### src/rtl/mips_seq_ctrl_if.sv
// Bundle of signals between the multi-cycle MIPS sequencer and its datapath.
//   master : the sequencer. It samples opcode/imemReady/dmemReady/halt and
//            drives the datapath strobes, the ALU class, the state code,
//            the illegal-opcode pulse and the retired-instruction count.
//   slave  : the datapath/memory side, with every direction reversed.
// DATA_W sets the width of the instret counter.
interface mips_seq_ctrl_if #(
  parameter int DATA_W = 32
) ();
  logic [5:0]        opcode;
  logic              imemReady;
  logic              dmemReady;
  logic              halt;
  logic              pcWrite;
  logic              irWrite;
  logic              regWrite;
  logic              memRead;
  logic              memWrite;
  logic              branch;
  logic              regDst;
  logic              memToReg;
  logic              aluSrc;
  logic [1:0]        aluOp;
  logic [2:0]        state;
  logic              illegalInstr;
  logic [DATA_W-1:0] instret;

  modport master (
    input  opcode, imemReady, dmemReady, halt,
    output pcWrite, irWrite, regWrite, memRead, memWrite, branch,
           regDst, memToReg, aluSrc, aluOp, state, illegalInstr, instret
  );

  modport slave (
    output opcode, imemReady, dmemReady, halt,
    input  pcWrite, irWrite, regWrite, memRead, memWrite, branch,
           regDst, memToReg, aluSrc, aluOp, state, illegalInstr, instret
  );
endinterface

### src/rtl/mips_seq_ctrl.sv
// Multi-cycle MIPS control sequencer (FETCH/DECODE/EXECUTE/MEMORY/WRITEBACK/HALTED).
// Ports:
//   clk - sole clock, rising edge
//   rst - synchronous active-high reset; aborts any in-flight instruction
//   bus - mips_seq_ctrl_if.master: opcode, imemReady, dmemReady, halt in;
//         datapath strobes, aluOp, state, illegalInstr, instret out
// Supported opcodes: R-type 0x00, lw 0x23, sw 0x2B, beq 0x04, addi 0x08.
module mips_seq_ctrl #(
  parameter int DATA_W = 32
) (
  input  logic            clk,
  input  logic            rst,
  mips_seq_ctrl_if.master bus
);

  typedef enum logic [2:0] {
    FETCH     = 3'd0,
    DECODE    = 3'd1,
    EXECUTE   = 3'd2,
    MEMORY    = 3'd3,
    WRITEBACK = 3'd4,
    HALTED    = 3'd5
  } state_t;

  localparam logic [5:0] OP_R    = 6'h00;
  localparam logic [5:0] OP_LW   = 6'h23;
  localparam logic [5:0] OP_SW   = 6'h2B;
  localparam logic [5:0] OP_BEQ  = 6'h04;
  localparam logic [5:0] OP_ADDI = 6'h08;

  state_t            state_q, state_d;
  logic [5:0]        op_q;
  logic [DATA_W-1:0] instret_q;
  logic              retire;

  logic pc_wr, ir_wr, reg_wr, mem_rd, mem_wr, br, reg_dst, mem_to_reg, alu_src, illegal;
  logic [1:0] alu_op;

  function automatic logic is_legal(input logic [5:0] op);
    return (op == OP_R) || (op == OP_LW) || (op == OP_SW) ||
           (op == OP_BEQ) || (op == OP_ADDI);
  endfunction

  // The opcode is captured only while in DECODE so later states act on the
  // instruction that was decoded, whatever the IR bus shows afterwards.
  always_ff @(posedge clk) begin
    if (rst) begin
      state_q   <= FETCH;
      op_q      <= 6'h00;
      instret_q <= '0;
    end else begin
      state_q <= state_d;
      if (state_q == DECODE) op_q <= bus.opcode;
      if (retire) instret_q <= instret_q + DATA_W'(1);
    end
  end

  always_comb begin
    state_d    = FETCH;   // also the exit for the unused codes 6 and 7
    retire     = 1'b0;
    pc_wr      = 1'b0;
    ir_wr      = 1'b0;
    reg_wr     = 1'b0;
    mem_rd     = 1'b0;
    mem_wr     = 1'b0;
    br         = 1'b0;
    reg_dst    = 1'b0;
    mem_to_reg = 1'b0;
    alu_src    = 1'b0;
    alu_op     = 2'b00;
    illegal    = 1'b0;
    // Strobes are silenced during reset so an aborted instruction can never
    // commit a register or memory write in the reset cycle.
    if (!rst) begin
      case (state_q)
        FETCH: begin
          if (bus.halt) begin
            state_d = HALTED;
          end else if (bus.imemReady) begin
            ir_wr   = 1'b1;
            pc_wr   = 1'b1;
            state_d = DECODE;
          end else begin
            state_d = FETCH;
          end
        end
        DECODE: begin
          if (is_legal(bus.opcode)) state_d = EXECUTE;
          else                      illegal = 1'b1;
        end
        EXECUTE: begin
          case (op_q)
            OP_R: begin
              alu_op  = 2'b10;
              state_d = WRITEBACK;
            end
            OP_ADDI: begin
              alu_src = 1'b1;
              state_d = WRITEBACK;
            end
            OP_LW, OP_SW: begin
              alu_src = 1'b1;
              state_d = MEMORY;
            end
            OP_BEQ: begin
              alu_op  = 2'b01;
              br      = 1'b1;
              retire  = 1'b1;
            end
            default: state_d = FETCH;
          endcase
        end
        MEMORY: begin
          alu_src = 1'b1;
          if (op_q == OP_LW) begin
            mem_rd  = 1'b1;
            state_d = bus.dmemReady ? WRITEBACK : MEMORY;
          end else if (op_q == OP_SW) begin
            mem_wr  = 1'b1;
            retire  = bus.dmemReady;
            state_d = bus.dmemReady ? FETCH : MEMORY;
          end
        end
        WRITEBACK: begin
          reg_wr     = 1'b1;
          reg_dst    = (op_q == OP_R);
          mem_to_reg = (op_q == OP_LW);
          retire     = 1'b1;
        end
        HALTED: state_d = bus.halt ? HALTED : FETCH;
        default: state_d = FETCH;
      endcase
    end
  end

  assign bus.pcWrite      = pc_wr;
  assign bus.irWrite      = ir_wr;
  assign bus.regWrite     = reg_wr;
  assign bus.memRead      = mem_rd;
  assign bus.memWrite     = mem_wr;
  assign bus.branch       = br;
  assign bus.regDst       = reg_dst;
  assign bus.memToReg     = mem_to_reg;
  assign bus.aluSrc       = alu_src;
  assign bus.aluOp        = alu_op;
  assign bus.state        = state_q;
  assign bus.illegalInstr = illegal;
  assign bus.instret      = instret_q;

endmodule
### src/flat_wrapper.sv
// flat-port wrapper written by rule: the top's interface ports become plain ports
module mips_seq_ctrl_flat 
#(
  parameter int DATA_W = 32
)
  (clk, rst, bus_opcode, bus_imemReady, bus_dmemReady, bus_halt, bus_pcWrite, bus_irWrite, bus_regWrite, bus_memRead, bus_memWrite, bus_branch, bus_regDst, bus_memToReg, bus_aluSrc, bus_aluOp, bus_state, bus_illegalInstr, bus_instret);
  mips_seq_ctrl_if #(.DATA_W(DATA_W)) bus_i ();
  input  logic clk;
  input  logic rst;
  input wire logic [$bits(bus_i.opcode)-1:0] bus_opcode;
  input wire logic [$bits(bus_i.imemReady)-1:0] bus_imemReady;
  input wire logic [$bits(bus_i.dmemReady)-1:0] bus_dmemReady;
  input wire logic [$bits(bus_i.halt)-1:0] bus_halt;
  output wire logic [$bits(bus_i.pcWrite)-1:0] bus_pcWrite;
  output wire logic [$bits(bus_i.irWrite)-1:0] bus_irWrite;
  output wire logic [$bits(bus_i.regWrite)-1:0] bus_regWrite;
  output wire logic [$bits(bus_i.memRead)-1:0] bus_memRead;
  output wire logic [$bits(bus_i.memWrite)-1:0] bus_memWrite;
  output wire logic [$bits(bus_i.branch)-1:0] bus_branch;
  output wire logic [$bits(bus_i.regDst)-1:0] bus_regDst;
  output wire logic [$bits(bus_i.memToReg)-1:0] bus_memToReg;
  output wire logic [$bits(bus_i.aluSrc)-1:0] bus_aluSrc;
  output wire logic [$bits(bus_i.aluOp)-1:0] bus_aluOp;
  output wire logic [$bits(bus_i.state)-1:0] bus_state;
  output wire logic [$bits(bus_i.illegalInstr)-1:0] bus_illegalInstr;
  output wire logic [$bits(bus_i.instret)-1:0] bus_instret;
  assign bus_i.opcode = bus_opcode;
  assign bus_i.imemReady = bus_imemReady;
  assign bus_i.dmemReady = bus_dmemReady;
  assign bus_i.halt = bus_halt;
  assign bus_pcWrite = bus_i.pcWrite;
  assign bus_irWrite = bus_i.irWrite;
  assign bus_regWrite = bus_i.regWrite;
  assign bus_memRead = bus_i.memRead;
  assign bus_memWrite = bus_i.memWrite;
  assign bus_branch = bus_i.branch;
  assign bus_regDst = bus_i.regDst;
  assign bus_memToReg = bus_i.memToReg;
  assign bus_aluSrc = bus_i.aluSrc;
  assign bus_aluOp = bus_i.aluOp;
  assign bus_state = bus_i.state;
  assign bus_illegalInstr = bus_i.illegalInstr;
  assign bus_instret = bus_i.instret;
  mips_seq_ctrl #(.DATA_W(DATA_W)) u_core (.clk(clk), .rst(rst), .bus(bus_i));
endmodule
### config.mk
export PLATFORM = asap7
export DESIGN_NAME = mips_seq_ctrl_flat
export DESIGN_NICKNAME = d
export VERILOG_FILES = /design/src/rtl/mips_seq_ctrl_if.sv /design/src/rtl/mips_seq_ctrl.sv /design/src/flat_wrapper.sv
export SDC_FILE = /design/constraint.sdc
export NUM_CORES = 1
export LEC_CHECK = 0
export BUFFER_PORTS_ARGS = -buffer_cell BUFx2_ASAP7_75t_R
export CAP_MARGIN = 30
export CORE_MARGIN = 1.5
export CORE_UTILIZATION = 55
export CORNER = BC
export CTS_CLUSTER_DIAMETER = 20
export DETAILED_ROUTE_END_ITERATION = 6
export PLACE_DENSITY_LB_ADDON = 0.1
export SLEW_MARGIN = 25
export SYNTH_ARGS = -nofsm -noshare
export SYNTH_HDL_FRONTEND = slang
export SYNTH_SLANG_ARGS = --single-unit
### constraint.sdc
# times in ps, capacitances in fF
create_clock -name clk -period 435 [get_ports clk]
set_clock_uncertainty 20 [all_clocks]
set_input_delay 43.5 -clock clk [delete_from_list [all_inputs] [get_ports clk]]
set_output_delay 43.5 -clock clk [all_outputs]
set_load 3 [all_outputs]
# Word-level counts from Yosys, hierarchy flattened
# Cells that the tools add are included.
# classes
add_sub_neg	1
eq_ne	13
mux	43
reduce_logical	10
# op_table
op	n
adder 32 x 1 -> 32 bit (second input constant)	1
2-to-1 mux 1 bit	29
== test 6 bit (second input constant)	4
2-to-1 mux 3 bit	5
one-hot mux 3 bit (5 select lines)	1
== test 6 x 3 -> 1 bit (second input constant)	2
== test 6 x 4 -> 1 bit (second input constant)	2
logical NOT 6 bit	2
2-to-1 mux 2 bit	4
== test 3 x 2 -> 1 bit (second input constant)	2
== test 3 bit (second input constant)	2
one-hot mux 3 bit (2 select lines)	1
logical OR 1 bit	4
one-hot mux 2 bit (2 select lines)	1
OR reduction 2 bit	2
== test 3 x 1 -> 1 bit (second input constant)	1
logical NOT 3 bit	1
one-hot mux 1 bit (3 select lines)	1
OR reduction 3 bit	1
one-hot mux 1 bit (2 select lines)	1
# word_totals
register_bits	41
in_bits	11
output_inout_bits	47
wordCells	70

# Longest topological paths before layout
# Gate-level depths: netlist of run 1.
# depth
ltp_word	8
ltp_mapped	8
ltp_nobuf	6

# Least setup slack after synthesis of run 1
# No wires, ideal clock.
# synth_path
kind	reg-to-reg
startpoint	reg u_core.state_q[1] (netlist: u_core.bus.state[1])
endpoint	reg u_core.instret_q[23] (netlist: u_core.bus.instret[23])
setup_time_ps	15.4
arrival_ps	207.8
t_required_ps	399.6
slack_ps	191.8
stages_incl_launch_ff	8
path_buffers	1
period_less_slack_ps	243.2
cell_sequence	DFFHQNx1 -> INVx4 -> AND5x2 -> AND5x2 -> NOR2x2 -> BUFx6f -> OR4x1 -> NAND2x1
# synth_between
elab_chain_cells	3
elab_cells_between_ends	5
classes_between	eq/ne (3); mux (2)
# synth_lines
element	line	text
start: declaration	mips_seq_ctrl.sv:31	state_t state_q, state_d;
start signal: assignment	mips_seq_ctrl.sv:52	state_q <= state_d;
== test 3 bit or == test 3 x 2 -> 1 bit (tied branches)	mips_seq_ctrl.sv:75	case (state_q)
one-hot mux 1 bit (3 select lines) (*)	mips_seq_ctrl.sv:75	
2-to-1 mux 1 bit (*)	mips_seq_ctrl.sv:74	if (!rst) begin
end signal: assignment	mips_seq_ctrl.sv:54	if (retire) instret_q <= instret_q + DATA_W'(1);
end: declaration	mips_seq_ctrl.sv:33	logic [DATA_W-1:0] instret_q;
# Mark *: on every way between the ends. The rest lies on a longest branch, timed or not.
# A chain may end at the register's enable or synchronous reset.

# Final worst setup path of run 1
# layout_path
startpoint	reg u_core.state_q[1] (netlist: u_core.bus.state[1])
endpoint	reg u_core.instret_q[27] (netlist: u_core.bus.instret[27])
# The elaborated chain is that of the path after synthesis.

==> results of run 1 <==
## per-stage QoR
stage / hold WS (ps) / setup WS, ps / total power [mW] / utilization (%)
2_1_floorplan: 21.5 / 192 / 0.189 / -
3_3_place_gp: 24.2 / 135 / 0.194 / 64.1
3_5_place_dp: 23.5 / 133 / 0.194 / 64.1
4_1_cts: 2.32 / 162 / 0.279 / 65.4
5_1_grt: 0.744 / 157 / 0.285 / 65.4
6_report: 2.98 / 163 / 0.278 / 65.4
## logic make-up after synthesis
group | share of synthesized area [%]
simple gates | 33.2
xor+xnor | 5.32
buf+inv | 10.5
compound gates | 17.9
flops | 33.0
## cell type report
cell class	count	area (sq um)
fill	355	21.8
multi-input combinational	191	20.4
sequential	41	12.0
timing repair buffer	58	4.24
inverter	46	2.07
tap	58	1.69
clock buffer	8	0.831
## power by group through the flow
stage	clock (mW)	sequential, mW	combinational [mW]
final	0.0898	0.154	0.0348
after global routing	0.0947	0.154	0.0365
after CTS	0.0906	0.154	0.0347
after detailed placement	0	0.159	0.0347
after global placement	0	0.159	0.0345
after floorplan	0	0.155	0.0343
## layer usage
metal / routed length (microns) / track usage (%) / vias up
M7: 0 / 0 / -
M6: 0 / 0 / 0
M5: 30 / 2.19 / 0
M4: 62 / 2.74 / 41
M3: 311 / 12.9 / 161
M2: 291 / 15.7 / 1473
M1: - / - / 1119
## sequential cells by signal, summed over array words and instances (netlist names)
register and flops:
u_core.bus.instret 32, u_core.op_q 6, u_core.bus.state 3
## how the worst max path moves through the flow
| stage | startpoint | end | slack, ps | cells after the start |
|---|---|---|---|---|
| finish | u_core.bus.state[1]$_SDFF_PP0_ | u_core.bus.instret[27]$_SDFFE_PP0P_ | 163 | 6 |
| global route | u_core.bus.state[1]$_SDFF_PP0_ | bus_aluSrc | 157 | 6 |
| CTS | rst | bus_regDst | 162 | 7 |
| detailed placement | rst | u_core.bus.instret[7]$_SDFFE_PP0P_ | 133 | 8 |
| global placement | rst | u_core.bus.instret[7]$_SDFFE_PP0P_ | 135 | 8 |
| floorplan | u_core.bus.state[1]$_SDFF_PP0_ | u_core.bus.instret[23]$_SDFFE_PP0P_ | 192 | 7 |
## worst reg2reg max path: cells and delay by family, from the launching register on
family,cells,stage delay (ps)
compound gates,1,10
simple gates,4,161
buf+inv,1,14
flops,1,57
## cell usage in the layout, fill, tap and decap left out, drive strengths merged, types with 12 or more instances in the layout
master,netlist,routed
DFFHQN,41,41
OA211,15,15
AND3,13,13
NOR2,17,17
INV,46,46
BUF,21,66
OA21,16,16
AND4,15,15
XNOR2,12,12
AND2,20,20
AO21,12,12
==> qor.yml, run 1 <==
route:
  final_antenna_net_count: 0
  drtIter0Drc: 52
  drtPass1Iterations: 4
  wire_per_inst_microns: 1.73
  viasPerCell: 6.95
  drt_wl_total_microns: 697
  dr_total_vias: 2794
  drc: 0
sta:
  hold_viol_final: 0
  fmax_ghz: 3.68
  tightestPinTransition_ps: 80.6
  rsz0062_at_grt: "false"
  slew_headroom_pct: 74.8
  maxSlewViolCount: 0
  fin_crit_sh_pct: 62.5
  finalCriticalPeriod_ps: 272
  tns_ps: 0
  setup_violations: 0
cts:
  tritoncts: "done"
  holdBufCountCts: 0
  cts_buffer_depth: 2
  cts_resized: 0
  clk_pin_slew_ps: 26
  root_buffer: "BUFx2"
  cts.sinks: 41
  cts_post_setup_buffers_inserted: 0
  h-tree-depth: 2
  insertion_delay_ps: 40
  cts_buffers: 5
worst_setup_path:
  path_buf_inv: 1
  cpMostUsedCell: "AND5x2"
  crit_slowest_cell: "DFFHQNx1"
  cp-start-kind: "register"
  worst_r2r_endpoint: "u_core.bus.instret[27]$_SDFFE_PP0P_"
  reg2regPathDepth: 6
  worst-r2r-setup-slack_ps: 163
  crit_path_max_incr_delay_ps: 57
  r2r-start: "u_core.bus.state[1]$_SDFF_PP0_"
  endpoint_kind: "register"
  worst-path-max-fanout: 19
  path_cells: "INVx4 > AND5x2 > AND5x2 > NOR2x2 > OR5x1 > AOI21x1"
  crit_arrival_ps: 280
  critPathKind: "reg2reg"
  required_ps: 443
  cp_top_family: "simple AND/OR/NAND/NOR gates"
grt:
  grt_pass1_vias: 2531
  grt_max_degree: 34
  overflow: 0
  grt_pass1_wl_microns: 1140
  track_usage_pct: 6.88
pwr:
  power_frac_seq_pct: 55.2
  sw_frac_of_total_pct: 26.5
  leakage_nw: 25.8
  pwr-share-comb_pct: 12.5
  power_switching_mw: 0.0738
  intPower_mw: 0.204
  power_density_nw_per_um2: 6750
  peakVddDrop_v: 0.00224
  clkPwrFrac_pct: 32.3
synthesis:
  synth_top_area_share_pct: 33.0
  netlist_area_sq_um: 36.2
  yosys-top-cells-area: "DFFHQNx1 (33%), INVx1 (5.3%), XNOR2x2 (5.3%), AND2x2 (4.8%), OA211x2 (4.8%)"
  synthTopCellsByCount: "INVx1 (44), DFFHQNx1 (41), AND2x2 (20)"
  yosys.area.top_type: "DFFHQNx1"
  synth-main-ff-cell: "DFFHQNx1"
  async_reset_ff_share_pct: 0
  yosysWarnings: 1
  yosysSeqAreaShare_pct: 33.0
  synth_cell_types: 29
  syn-num-nets: 310
  ys_seq_elements: 41
  yosysMostFrequentCell: "INVx1"
  syn_area_per_cell_sq_um: 0.121
  syn_inst: 299
floorplan:
  initial_core_util_pct: 57.4
  pin_count: 58
  rows: 29
  die-area_sq_um: 123
  coreArea_sq_um: 63.0
  die_w_microns: 11.1
  die_h_microns: 11.1
place:
  io_buffers: 57
  place_area_sq_um: 40.4
  hpwlAfterDp_microns: 534
  gp_congestion: 0.569
  place_inst: 394
layout:
  syn_to_final_growth_pct: 13.9
  final-instance-count-excl-fill: 402
  final_area_sq_um: 41.2
  nets: 354
  drive_gt1_share_pct: 40.4
  antenna_cells: 0
status:
  status: "finished clean"
job:
  drv_cap: 0
worst_hold_path:
  hold_path_depth: 2
  worstHoldStart: "bus_opcode[3]"
  worstHoldEndpoint: "u_core.op_q[3]$_SDFFE_PP0P_"
  hold_class: "in2reg"
Note: power is estimated with default switching activity, not from simulation.
==> run 2, diff against run 1 <==
--- a/config.mk
+++ b/config.mk
@@ -5,6 +5,7 @@
 export SDC_FILE = /design/constraint.sdc
 export NUM_CORES = 1
 export LEC_CHECK = 0
+export ABC_AREA = 1
 export BUFFER_PORTS_ARGS = -buffer_cell BUFx2_ASAP7_75t_R
 export CAP_MARGIN = 30
 export CORE_MARGIN = 1.5
==> constraint.sdc (replaced) <==
# times in ps, capacitances in fF
create_clock -name clk -period 250 [get_ports clk]
set_clock_uncertainty 20 [all_clocks]
set_input_delay 25 -clock clk [delete_from_list [all_inputs] [get_ports clk]]
set_output_delay 25 -clock clk [all_outputs]
set_load 3 [all_outputs]
==> qor.yml, run 2 <==
pwr:
  power_density_nw_per_um2: 9640  # +43%
  pwr-share-comb_pct: 17.2  # +4.7 points
  leakage_nw: 29.0  # +12%
  power_switching_mw: 0.133  # +80%
  peakVddDrop_v: 0.00276  # +23%
  power_frac_seq_pct: 56.5  # +1.3 points
  clkPwrFrac_pct: 26.3  # -6.0 points
  sw_frac_of_total_pct: 28.8  # +2.3 points
  intPower_mw: 0.328  # +60%
grt:
  overflow: 0  # unchanged
  grt_pass1_vias: 2892  # +14%
  grt_max_degree: 32  # -5.9%
  grt_pass1_wl_microns: 1250  # +9.8%
  track_usage_pct: 6.96  # +0.077 points
cts:
  h-tree-depth: 2  # unchanged
  cts_post_setup_buffers_inserted: 0  # unchanged
  cts.sinks: 41  # unchanged
  cts_buffer_depth: 2  # unchanged
  root_buffer: "BUFx2"
  insertion_delay_ps: 40  # about the same
  clk_pin_slew_ps: 26  # about the same
  tritoncts: "done"
  cts_buffers: 5  # unchanged
route:
  drtPass1Iterations: 3  # -1
  viasPerCell: 6.06  # -13%
  final_antenna_net_count: 0  # unchanged
  dr_total_vias: 2977  # +6.5%
  drt_wl_total_microns: 760  # +9.0%
  drc: 0  # unchanged
  drtIter0Drc: 58  # +12%
  wire_per_inst_microns: 1.55  # -11%
layout:
  largest_reg_flops: 32  # unchanged
  drive_gt1_share_pct: 32.6  # -7.8 points
  final-instance-count-excl-fill: 491  # +22%
  final_common_cell: "BUFx2"
  antenna_cells: 0  # unchanged
  mostFrequentLayoutCells: "BUFx2 (71), NOR2x1 (61), INVx1 (52)"
  syn_to_final_growth_pct: 15.8
  nets: 440  # +24%
synthesis:
  synthTopCellsByCount: "NOR2x1 (63), INVx1 (52), NAND2x1 (48)"
  synth-main-ff-cell: "DFFHQNx1"
  synth_comb_area_leader: "simple AND/OR/NAND/NOR gates"
  syn_area_per_cell_sq_um: 0.113  # -6.4%
  netlist_area_sq_um: 41.2  # +14%
  syn-num-nets: 375  # +21%
  ys_seq_elements: 41  # unchanged
  synth_cell_types: 24  # -17%
  yosysMostFrequentCell: "NOR2x1"
  yosys.area.top_type: "DFFHQNx1"
  synthSimpleGateAreaFrac_pct: 44.1  # +11 points
  async_reset_ff_share_pct: 0  # unchanged
  yosys-top-cells-area: "DFFHQNx1 (29%), NOR2x1 (13%), NAND2x1 (10%), INVx1 (5.5%), AND2x2 (5.3%)"
  synthAdderAreaFrac_pct: 0  # unchanged
  synth_compound_area_share_pct: 14.6  # -3.4 points
  yosysWarnings: 1  # unchanged
  synthXorXnorAreaFrac_pct: 1.94  # -3.4 points
  synth_top_area_share_pct: 29.0  # -4.1 points
  syn_inst: 364  # +22%
  yosysSeqAreaShare_pct: 29.0  # -4.1 points
sta:
  finalCriticalPeriod_ps: 245
  tightestPinTransition_ps: 90.2  # +9.61 ps
  slew_headroom_pct: 71.8  # -3.0 points
  rsz0062_at_grt: "true"
  hold_viol_final: 0  # unchanged
  maxSlewViolCount: 0  # unchanged
  tns_ps: 0  # unchanged
  fin_crit_sh_pct: 97.8
  setup_violations: 0  # unchanged
  fmax_ghz: 4.09
place:
  place_inst: 476  # +21%
  gp_congestion: 0.564  # -0.79%
  io_buffers: 57  # unchanged
  hpwlAfterDp_microns: 625  # +17%
worst_setup_path:
  required_ps: 205  # -238 ps
  worst-path-max-fanout: 2  # -17
  crit_arrival_ps: 200  # -81 ps
  endpoint_kind: "primary output"
  critPathKind: "reg2out"
  cp-start-kind: "register"
floorplan:
  pin_count: 58  # unchanged
  die_h_microns: 11.7  # +4.9%
  coreArea_sq_um: 72.3  # +15%
  die-area_sq_um: 136  # +10%
  initial_core_util_pct: 57.0  # -0.40 points
  die_w_microns: 11.7  # +4.9%
  rows: 31  # +6.9%
job:
  drv_cap: 0  # unchanged
worst_hold_path:
  hold_class: "in2reg"
status:
  status: "finished clean"
## run 2: changes by cell type in the layout (fill, tap and decap cells not counted), sizes merged, moves of 12 or more
cell,delta
AND3,+13
BUF,+16
NAND2,+44
NAND3,+14
NOR2,+46
OAI21,+12
XNOR2,-12
## run 2: cell families (layout without fill, tap and decap cells)
logic type | after synthesis | in the layout
xor gates and xnor gates | 5 | 5
AOI/OAI and AO/OA | 55 | 55
DFF | 41 | 41
buffers and inverters | 74 | 139
and+or+nand+nor | 189 | 189
## run 2: final cells by class
| cell class | instances | area [sq um] |
|---|---|---|
| sequential | 41 | 12.0 |
| timing repair buffer | 75 | 5.73 |
| fill | 425 | 24.6 |
| inverter | 57 | 2.60 |
| multi-input combinational | 249 | 25.1 |
| tap | 62 | 1.81 |
| clock buffer | 7 | 0.554 |
## run 2: metrics by stage
stage,setup WS (ps),hold WS (ps),cell area [sq um],utilization [%],power (mW)
finish,5.44,0.368,47.8,66.0,0.461
global route,-1.83,0.296,47.8,66.0,0.472
CTS,5.91,0.217,47.6,65.9,0.461
detailed placement,8.70,27.2,46.5,64.3,0.346
global placement,12.6,25.9,46.5,64.3,0.346
floorplan,5.52,12.2,41.2,-,0.334
## run 2: power groups by stage
stage,sequential [mW],combinational (mW),clock (mW)
after floorplan,0.270,0.0637,0
after global placement,0.270,0.0757,0
after detailed placement,0.270,0.0762,0
after CTS,0.260,0.0790,0.122
after global routing,0.261,0.0831,0.128
final,0.260,0.0794,0.121
## run 2: path summary, 6_finish.rpt
check | start | depth (start not counted) | endpoint | slack [ps]
setup / recovery | u_core.op_q[4]$_SDFFE_PP0P_ | 9 | bus_aluSrc | 5
hold reg to reg | u_core.bus.instret[31]$_SDFFE_PP0P_ | 2 | u_core.bus.instret[31]$_SDFFE_PP0P_ | 28
setup reg to reg | u_core.bus.state[2]$_SDFF_PP0_ | 8 | u_core.bus.instret[1]$_SDFFE_PP0P_ | 10
hold / removal | rst | 4 | u_core.bus.instret[18]$_SDFFE_PP0P_ | 0.4
## run 2: timing repair
item,CTS,global route
hold buffers,8,0
hold endpoints to repair,11,0
gates resized for setup,0,2
setup endpoints to repair,0,5
## run 2: critical path, cell delays in order, from the launching register on
cell and delay (ps):
DFFHQNx1 41, INVx1 12, NOR2x1 9, NAND2x1 16
INVx1 13, NAND2x1 13, NAND2x1 7, AO21x1 16
AND2x2 14, BUFx2 17
## run 2: metal layers
layer | track usage, % | vias up | routed length [microns]
M1 | - | 1262 | -
M2 | 14.3 | 1547 | 297
M3 | 14.7 | 129 | 366
M4 | 2.59 | 39 | 69
M5 | 1.97 | 0 | 26
M6 | 0 | 0 | 0
M7 | 0 | - | 0
==> run 3, diff against run 2 <==
--- a/config.mk
+++ b/config.mk
@@ -13,6 +13,7 @@
 export CORNER = BC
 export CTS_CLUSTER_DIAMETER = 20
 export DETAILED_ROUTE_END_ITERATION = 6
+export MAX_ROUTING_LAYER = M5
 export PLACE_DENSITY_LB_ADDON = 0.1
 export SLEW_MARGIN = 25
 export SYNTH_ARGS = -nofsm -noshare
==> qor.yml, run 3 (synthesized netlist as in run 2, its figures left out) <==
grt:
  grt_pass1_vias: 2866  # -0.90%
  grt_max_degree: 32  # unchanged
  grt_pass1_wl_microns: 1250  # +0.32%
  track_usage_pct: 9.03  # +2.1 points
  overflow: 0  # unchanged
place:
  place_ws_ps: 8.18  # -0.527 ps
  io_buffers: 57  # unchanged
  gp_congestion: 0.598  # +6.1%
  hpwlAfterDp_microns: 624  # -0.14%
  place_area_sq_um: 46.5  # unchanged
sta:
  fin_crit_sh_pct: 98.2  # +0.34 points
  setup_ws_ps: 4.58  # -0.860 ps
  maxSlewViolCount: 0  # unchanged
  timing.hold.ws_ps: 0.914  # +0.546 ps
  finalCriticalPeriod_ps: 245  # +0.860 ps
  fmax_ghz: 4.07  # -0.35%
  slew_headroom_pct: 73.1  # +1.3 points
  tightestPinTransition_ps: 86.1  # -4.11 ps
  setup_violations: 0  # unchanged
  rsz0062_at_grt: "true"
  hold_viol_final: 0  # unchanged
cts:
  tritoncts: "done"
  insertion_delay_ps: 41  # about the same
  clk_pin_slew_ps: 29  # +2 ps
  root_buffer: "BUFx2"
  cts_buffers: 5  # unchanged
  cts_buffer_depth: 2  # unchanged
  h-tree-depth: 2  # unchanged
  cts.sinks: 41  # unchanged
layout:
  mostFrequentLayoutCells: "BUFx2 (70), NOR2x1 (61), INVx1 (52)"
  nFillCells: 430  # +1.2%
  syn_to_final_growth_pct: 16.1
  largest_reg_flops: 32  # unchanged
  final_area_sq_um: 47.9  # +0.27%
  multi_input_area_sq_um: 25.1  # unchanged
  antenna_cells: 0  # unchanged
  drive_gt1_share_pct: 32.9  # +0.23 points
  nets: 440  # unchanged
  final_util_pct: 66.2  # +0.18 points
  register_area_sq_um: 12.0  # +0.12%
  final_common_cell: "BUFx2"
route:
  wire_per_inst_microns: 1.55  # -0.13%
  drtPass1Iterations: 2  # -1
  final_antenna_net_count: 0  # unchanged
  dr_total_vias: 2954  # -0.77%
  viasPerCell: 6.02  # -0.77%
  drc: 0  # unchanged
  drt_wl_total_microns: 759  # -0.13%
  drtIter0Drc: 53  # -8.6%
pwr:
  power_switching_mw: 0.136  # +2.7%
  leakage_nw: 29.2  # +0.65%
  pwr-share-comb_pct: 16.5  # -0.7 points
  power_frac_seq_pct: 54.4  # -2.1 points
  sw_frac_of_total_pct: 28.4  # -0.38 points
  power_density_nw_per_um2: 10000  # +3.7%
  intPower_mw: 0.343  # +4.6%
  peakVddDrop_v: 0.00351  # +27%
  power_mw: 0.479  # +4.0%
  clkPwrFrac_pct: 29.1  # +2.8 points
floorplan:
  die-area_sq_um: 136  # unchanged
  die_h_microns: 11.7  # unchanged
  die_w_microns: 11.7  # unchanged
  coreArea_sq_um: 72.3  # unchanged
  pin_count: 58  # unchanged
  initial_core_util_pct: 57.0  # unchanged
  rows: 31  # unchanged
job:
  drv_cap: 0  # unchanged
worst_setup_path:
  worst-path-max-fanout: 2  # unchanged
  critPathKind: "reg2out"
  required_ps: 205  # about the same
  endpoint_kind: "primary output"
  crit_arrival_ps: 200  # about the same
  cp-start-kind: "register"
worst_hold_path:
  hold_class: "in2reg"
status:
  status: "finished clean"
[run 3: routing by layer]
metal,vias up,GRT usage (%),routed length (microns),part of all wire (%)
M2,1531,15.2,310,41
M3,124,14.2,361,48
M5,0,2.21,32,4.2
M7,-,-,0,0
M4,37,2.06,54,7.1
M1,1262,-,-,-
M6,0,-,0,0
[run 3: final cells by class]
type | count | area share, %
multi-input cells | 249 | 52.5
clock inverters | 1 | 0.152
clock buffers | 6 | 1.25
well taps | 62 | 3.77
flip-flops and latches | 41 | 25.0
inverters | 57 | 5.42
repair buffers | 75 | 12.0
[run 3: worst max-delay path, stage by stage, from the launching register on]
cell      delay [ps]
DFFHQNx1          42
INVx1             12
NOR2x1             9
NAND2x1           16
INVx1             13
NAND2x1           13
NAND2x1            8
AO21x1            16
AND2x2            14
BUFx2             17
[run 3: power groups by stage]
stage,combinational (mW),sequential (mW),clock [mW]
after floorplan,0.0637,0.270,0
after global placement,0.0757,0.270,0
after detailed placement,0.0760,0.270,0
after CTS,0.0789,0.260,0.141
after global routing,0.0831,0.261,0.146
final,0.0791,0.260,0.140
[run 3: repair_timing]
action	CTS	global route
endpoints found under the hold margin	11	0
gates resized for setup	0	3
setup endpoints to repair	0	6
hold buffers	8	0
setup buffers	0	0
[run 3: final timing paths]
| check | start | slack, ps | to | cells after the start |
|---|---|---|---|---|
| worst max-delay path | u_core.op_q[4]$_SDFFE_PP0P_ | 5 | bus_aluSrc | 9 |
| worst max register to register | u_core.bus.state[2]$_SDFF_PP0_ | 10 | u_core.bus.instret[23]$_SDFFE_PP0P_ | 8 |
| worst min register to register | u_core.bus.instret[31]$_SDFFE_PP0P_ | 28 | u_core.bus.instret[31]$_SDFFE_PP0P_ | 2 |
| worst min-delay path | rst | 0.9 | u_core.bus.instret[20]$_SDFFE_PP0P_ | 4 |
[run 3: metrics by stage]
step / instances / TNS, ps
floorplan: 364 / 0
global placement: 476 / 0
detailed placement: 476 / 0
CTS: 491 / 0
global route: 491 / -1.89
finish: 491 / 0
